<file path="src/rtl/pipe_pkg.sv">
// Shared types and constants for the MIPS inter-stage pipeline registers.
package pipe_pkg;

  localparam logic [1:0] ST_EMPTY = 2'd0;
  localparam logic [1:0] ST_ONE   = 2'd1;
  localparam logic [1:0] ST_TWO   = 2'd2;

  typedef enum logic [1:0] {
    S_EMPTY = ST_EMPTY,
    S_ONE   = ST_ONE,
    S_TWO   = ST_TWO
  } stage_state_e;

  localparam logic [31:0] MIPS_NOP = 32'h0000_0000;

  // Payload widths of the four stage boundaries
  localparam int unsigned IFID_W  = 64;
  localparam int unsigned IDEX_W  = 147;
  localparam int unsigned EXMEM_W = 107;
  localparam int unsigned MEMWB_W = 71;

endpackage

</file>
<file path="src/rtl/pipe_stage_stats.sv">
// Saturating stall / flush event counters for one pipeline stage register.
module pipe_stage_stats #(
  parameter int unsigned CNT_W = 16
) (
  input  logic             clk,
  input  logic             rst,
  input  logic             stall_i,
  input  logic             flush_hit_i,
  output logic [CNT_W-1:0] stall_cnt_o,
  output logic [CNT_W-1:0] flush_cnt_o
);

  logic [CNT_W-1:0] stall_q, stall_d;
  logic [CNT_W-1:0] flush_q, flush_d;

  // Increment on event, hold at all-ones
  always_comb begin
    stall_d = stall_q;
    flush_d = flush_q;
    if (stall_i && (stall_q != {CNT_W{1'b1}})) stall_d = stall_q + CNT_W'(1);
    if (flush_hit_i && (flush_q != {CNT_W{1'b1}})) flush_d = flush_q + CNT_W'(1);
  end

  always_ff @(posedge clk) begin
    if (rst) begin
      stall_q <= '0;
      flush_q <= '0;
    end else begin
      stall_q <= stall_d;
      flush_q <= flush_d;
    end
  end

  assign stall_cnt_o = stall_q;
  assign flush_cnt_o = flush_q;

endmodule

</file>
<file path="src/rtl/pipe_stage_reg.sv">
// Valid/ready pipeline stage register with a 2-entry skid buffer and synchronous flush.
// Define PIPE_STAGE_STATS_EN to add the stall_cnt / flush_cnt statistics ports.
module pipe_stage_reg
  import pipe_pkg::*;
#(
  parameter int unsigned       DATA_W    = IFID_W,
  parameter logic [DATA_W-1:0] RESET_VAL = DATA_W'(MIPS_NOP),
  parameter int unsigned       CNT_W     = 16
) (
  input  logic              clk,
  input  logic              rst,
  input  logic              flush,
  input  logic              in_valid,
  output logic              in_ready,
  input  logic [DATA_W-1:0] in_data,
  output logic              out_valid,
  input  logic              out_ready,
  output logic [DATA_W-1:0] out_data
`ifdef PIPE_STAGE_STATS_EN
  ,
  output logic [CNT_W-1:0]  stall_cnt,
  output logic [CNT_W-1:0]  flush_cnt
`endif
);

  if ((DATA_W == 0) || (CNT_W == 0)) begin : g_param_chk
    $error("pipe_stage_reg: DATA_W and CNT_W must be non-zero");
  end

  stage_state_e      state_q, state_d;
  logic [DATA_W-1:0] main_q, main_d;
  logic [DATA_W-1:0] skid_q, skid_d;
  logic              in_ready_q;
  logic              out_valid_q;
  logic              in_xfer;
  logic              out_xfer;

  assign in_xfer  = in_valid & in_ready_q;
  assign out_xfer = out_valid_q & out_ready;

  // Occupancy FSM and main/skid steering; flush overrides every transfer
  always_comb begin
    state_d = state_q;
    main_d  = main_q;
    skid_d  = skid_q;
    case (state_q)
      S_EMPTY: begin
        if (in_xfer) begin
          state_d = S_ONE;
          main_d  = in_data;
        end
      end
      S_ONE: begin
        if (in_xfer && out_xfer) begin
          main_d = in_data;
        end else if (in_xfer) begin
          state_d = S_TWO;
          skid_d  = in_data;
        end else if (out_xfer) begin
          state_d = S_EMPTY;
        end
      end
      S_TWO: begin
        if (out_xfer) begin
          state_d = S_ONE;
          main_d  = skid_q;
        end
      end
      default: state_d = S_EMPTY;
    endcase
    if (flush) begin
      state_d = S_EMPTY;
      main_d  = RESET_VAL;
    end
  end

  // Handshake flags are registered from next state so ready never depends on out_ready combinationally
  always_ff @(posedge clk) begin
    if (rst) begin
      state_q     <= S_EMPTY;
      main_q      <= RESET_VAL;
      skid_q      <= RESET_VAL;
      in_ready_q  <= 1'b1;
      out_valid_q <= 1'b0;
    end else begin
      state_q     <= state_d;
      main_q      <= main_d;
      skid_q      <= skid_d;
      in_ready_q  <= (state_d != S_TWO);
      out_valid_q <= (state_d != S_EMPTY);
    end
  end

  assign in_ready  = in_ready_q;
  assign out_valid = out_valid_q;
  assign out_data  = main_q;

`ifdef PIPE_STAGE_STATS_EN
  pipe_stage_stats #(
    .CNT_W (CNT_W)
  ) u_stats (
    .clk         (clk),
    .rst         (rst),
    .stall_i     (out_valid_q & ~out_ready),
    .flush_hit_i (flush & out_valid_q),
    .stall_cnt_o (stall_cnt),
    .flush_cnt_o (flush_cnt)
  );
`endif

endmodule

</file>
<file path="config.mk">
export PLATFORM = ihp-sg13g2
export DESIGN_NAME = pipe_stage_reg
export DESIGN_NICKNAME = d
export VERILOG_FILES = /design/src/rtl/pipe_pkg.sv /design/src/rtl/pipe_stage_stats.sv /design/src/rtl/pipe_stage_reg.sv
export SDC_FILE = /design/constraint.sdc
export NUM_CORES = 1
export LEC_CHECK = 0
export BUFFER_PORTS_ARGS = -buffer_cell sg13g2_buf_2
export CORE_MARGIN = 25
export CORE_UTILIZATION = 60
export DETAILED_ROUTE_END_ITERATION = 8
export HOLD_SLACK_MARGIN = 0.08
export MAX_ROUTING_LAYER = Metal4
export PLACE_DENSITY = 0.88
export SETUP_SLACK_MARGIN = 0.5
export SKIP_LAST_GASP = 1
export SYNTH_ARGS = -nofsm -noshare
export SYNTH_HDL_FRONTEND = slang
export SYNTH_HIERARCHICAL = 1
export SYNTH_SLANG_ARGS = --single-unit
</file>
<file path="constraint.sdc">
create_clock -name clk -period 1.6 [get_ports clk]
set_input_delay 0.4 -clock clk [delete_from_list [all_inputs] [get_ports clk]]
set_output_delay 0.4 -clock clk [all_outputs]
set_load 0.03 [all_outputs]
</file>
==> metrics.cfg, run 1 <==
[timing]
worstEndpointType=register input
worst_endpoint=out_data[51]$_SDFFE_PP0P_/D

[status]
lastStage=global routing (5_1_grt)
error_line=[ERROR DPL-0038] Utilization greater than 100%, impossible to legalize
status=did not finish

[floorplan]
std_cell_rows=36
ios=135
die_w_um=191
die_h_um=191
initial_utilization_pct=62.5

[placed_design]
postPlaceCellArea_um2=14400
hpwl_um=20800
gp_congestion=0.678
numPortBuffers=134

[yosys]
synth_area_leader_cell=dfrbpq_1
synth_area_per_cell_um2=17.8
synth.area.top_cells=dfrbpq_1 (54%), mux2_1 (9.7%), nand2_1 (7.9%)
ys_warn_count=3
yosysSeqAreaShare_pct=54.3
synth_top_area_share_pct=54.3
yosys-top-cells-count=dfrbpq_1 (132), nand2_1 (129), o21ai_1 (66)
synth_ff_type=dfrbpq_1
synthCells=670
synth_seq_cells=132
synth_area_um2=11900
synthMostInstantiatedCell=dfrbpq_1
ys_types=20

[cts]
cts_buffers=49
cts_buffer_depth=3
cts_root_buffer=buf_8
htreeDepth=5
cts_num_sinks=132

[global_route]
grt_max_degree=17

cells by family after synthesis:
family / after synthesis / share of synthesized area [%]
muxes: 64 / 9.75
and+or+nand+nor: 270 / 19.6
other: 1 / 0.0609
buffers and inverters: 70 / 6.09
DFF: 132 / 54.3
AOI/OAI and AO/OA: 133 / 10.2
stage by stage:
stage               utilization (%)  setup WS [ns]  instances
floorplan                         -          0.429        801
global placement               75.4          0.148        978
detailed placement             75.5         0.0174        980
CTS                            90.1          0.461       1041
repair_timing:
action                                  in CTS
endpoints found under the setup margin     144
gates resized for setup                    185
pin swaps                                   27
hold buffers                                 0
setup buffers                                8
==> run 2, diff against run 1 <==
Settings changed: CORE_UTILIZATION 60 to 40, HOLD_SLACK_MARGIN 0.08 to not set, MAX_ROUTING_LAYER Metal4 to not set, PLACE_DENSITY 0.88 to not set, PLACE_DENSITY_LB_ADDON set to 0.15, SETUP_SLACK_MARGIN 0.5 to not set.
==> run 2 against run 1 <==
The flow now finishes, with violations (fanout limit); synthesized cell count is the same; area after synthesis did not move.
==> metrics.cfg, run 2 <==
[status]
status=complete, but fails checks
violations=fanout limit

[timing]
period_needed_ns=1.26
drv_fanout=1
rsz0062_at_grt=no
setup_viol=0
fin_ws_ns=0.339
tns_ns=0
fmax_ghz=0.793
slew_headroom_pct=91.1
whs_ns=0.209
final-max-slew-violation-count=0
timing.final.crit_share_pct=78.8
max_slew.worst_pin.slew_ns=0.223
fin_worst_skew_ns=0.00731
hold_viol_final=0

[cts]
cts_num_sinks=132  ; unchanged
htreeDepth=5  ; unchanged
postCtsHoldBufs=0  ; unchanged
clk_pin_slew_ns=0.03
cts_buffers=49  ; unchanged
postCtsSetupBuffers=0  ; -8
insertion_delay_ns=0.37
ctsResizeCount=0  ; -100%
cts_buffer_depth=3  ; unchanged
cts_tree=built
cts_root_buffer=buf_8

[layout]
postLayoutCellArea_um2=15900
layout_common_cells=buf_2 (150), dfrbpq_1 (132), tiehi (132), nand2_1 (129), buf_1 (87)
drive_above_1_share_pct=20.3
final_common_cell=buf_2
fillerInstances=1672
nNetsFinal=1101
syn_to_final_growth_pct=33.1
n_antenna_cell=0

[yosys]
synth_area_um2=11900  ; unchanged
ys_warn_count=3  ; unchanged
yosysSeqAreaShare_pct=54.3  ; unchanged
synth.area.top_cells=dfrbpq_1 (54%), mux2_1 (9.7%), nand2_1 (7.9%)
yosys-top-cells-count=dfrbpq_1 (132), nand2_1 (129), o21ai_1 (66)
synth_ff_type=dfrbpq_1
synth_area_per_cell_um2=17.8  ; unchanged
synth_seq_cells=132  ; unchanged
ys_types=20  ; unchanged
synth_area_leader_cell=dfrbpq_1
synthMostInstantiatedCell=dfrbpq_1
synth_top_area_share_pct=54.3  ; unchanged
synthCells=670  ; unchanged

[floorplan]
n_tap_cell=0
initial_utilization_pct=40.8  ; -22 points
die_area_um2=49500
coreArea_um2=29200
die_w_um=223  ; +17%
ios=135  ; unchanged
die_h_um=223  ; +17%
std_cell_rows=45  ; +25%

[placed_design]
gp_congestion=0.506  ; -25%
numPortBuffers=134  ; unchanged
hpwl_um=19600  ; -5.5%
postPlaceCellArea_um2=14300  ; -0.45%
dp_slack_ns=0.134  ; +0.117 ns

[detailed_routing]
drt-initial-drc-count=250
viasPerCell=5.27
ant_nets=0
route.vias.total=5454
drc_errors=0
routed_wl_um=24800
dr.pass1.iters=4
wl_per_cell_um=24.0

[power]
p_leak_uw=0.926
totalPowerFinal_uw=9340
vdd_drop_max_mv=7.12
power_density_nw_per_um2=589

[global_route]
grt_pass1_vias=5830
grt_max_degree=17
antenna_found_initial=0
grt_pass1_wl_um=37800
grt-ovfl-total=0
grtUsageTotal_pct=6.72

[worst_setup_path]
worst_setup_path_end_kind=flip-flop
path_max_fanout=8
critPathRequiredTime_ns=1.83
start_kind=flip-flop
r2r_setup_slack_ns=0.34
reg2reg_from=state_q[1]$_SDFF_PP0_
worstSetupPathType=reg -> reg
reg2regPathDepth=6
crit_arrival_ns=1.50
worstReg2RegEnd=out_data[45]$_SDFFE_PP0P_

[min_path]
min_path_type=in -> reg
worstHoldStart=in_data[16]
min_to=skid_q[16]$_SDFFE_PP0P_
hold_depth=3

[run]
max_cap_violations=0

## run 2: cell counts after synthesis
Identical to the previous run, type by type.
## run 2: layout make-up
cell class / count / area (um^2) / share of cell area (%)
Clock inverter: 4 / 21.8 / 0.137
Inverter: 3 / 16.3 / 0.103
Clock buffer: 49 / 1500 / 9.49
Sequential cell: 132 / 6470 / 40.8
Multi-Input combinational cell: 467 / 4710 / 29.7
Timing Repair Buffer: 247 / 2170 / 13.7
Tie cell: 132 / 958 / 6.04
## run 2: cells by family (layout without fill, tap and decap cells)
family | Yosys count | in the layout | share of synthesized area, %
other | 1 | 132 | 0.0609
AO/OA/AOI/OAI | 133 | 133 | 10.2
AND/OR/NAND/NOR | 270 | 270 | 19.6
buffers and inverters | 70 | 303 | 6.09
flip-flops | 132 | 132 | 54.3
multiplexers | 64 | 64 | 9.75
## run 2: worst max-delay path, stage by stage, from the launching register on
cell      delay, ns
dfrbpq_1       0.23
nand2b_1       0.23
buf_2          0.16
buf_1          0.19
mux2_1         0.18
nand2_1        0.05
o21ai_1        0.09
## run 2: worst max-delay path by stage
stage                                      from                         to  slack (ns)  cells after the start
after floorplan                        in_valid   out_data[0]$_SDFFE_PP0P_        0.43                      7
after global placement                 in_valid   out_data[8]$_SDFFE_PP0P_        0.17                      8
after detailed placement              out_ready  out_data[42]$_SDFFE_PP0P_        0.13                      8
after CTS                 state_q[0]$_SDFF_PP0_  out_data[48]$_SDFFE_PP0P_        0.31                      6
after global routing      state_q[1]$_SDFF_PP0_  out_data[30]$_SDFFE_PP0P_        0.20                      6
final                     state_q[1]$_SDFF_PP0_  out_data[45]$_SDFFE_PP0P_        0.34                      6
## run 2: metal layers
metal   routed length [um]  GRT usage [%]  vias up  share of wire (%)
Metal3               11400           11.4       51                 46
Metal5                   0              0        -                  0
Metal2               13200           15.8     2378                 53
Metal1                   -              -     3025                  -
Metal4                 234         0.0628        0               0.94
## run 2: power by group
group | internal, uW | switching [uW] | total (uW)
clock | 2970 | 1200 | 4170
combinational | 224 | 324 | 547
sequential | 4590 | 32.3 | 4620
total | 7780 | 1560 | 9340
## run 2: stage by stage
step	instances	util [%]
after floorplan	801	-
after detailed placement	981	49.0
final	1034	54.2
after CTS	1034	54.2
after global placement	979	49.0
after global routing	1034	54.2
Power figures use the tool's default switching activity.
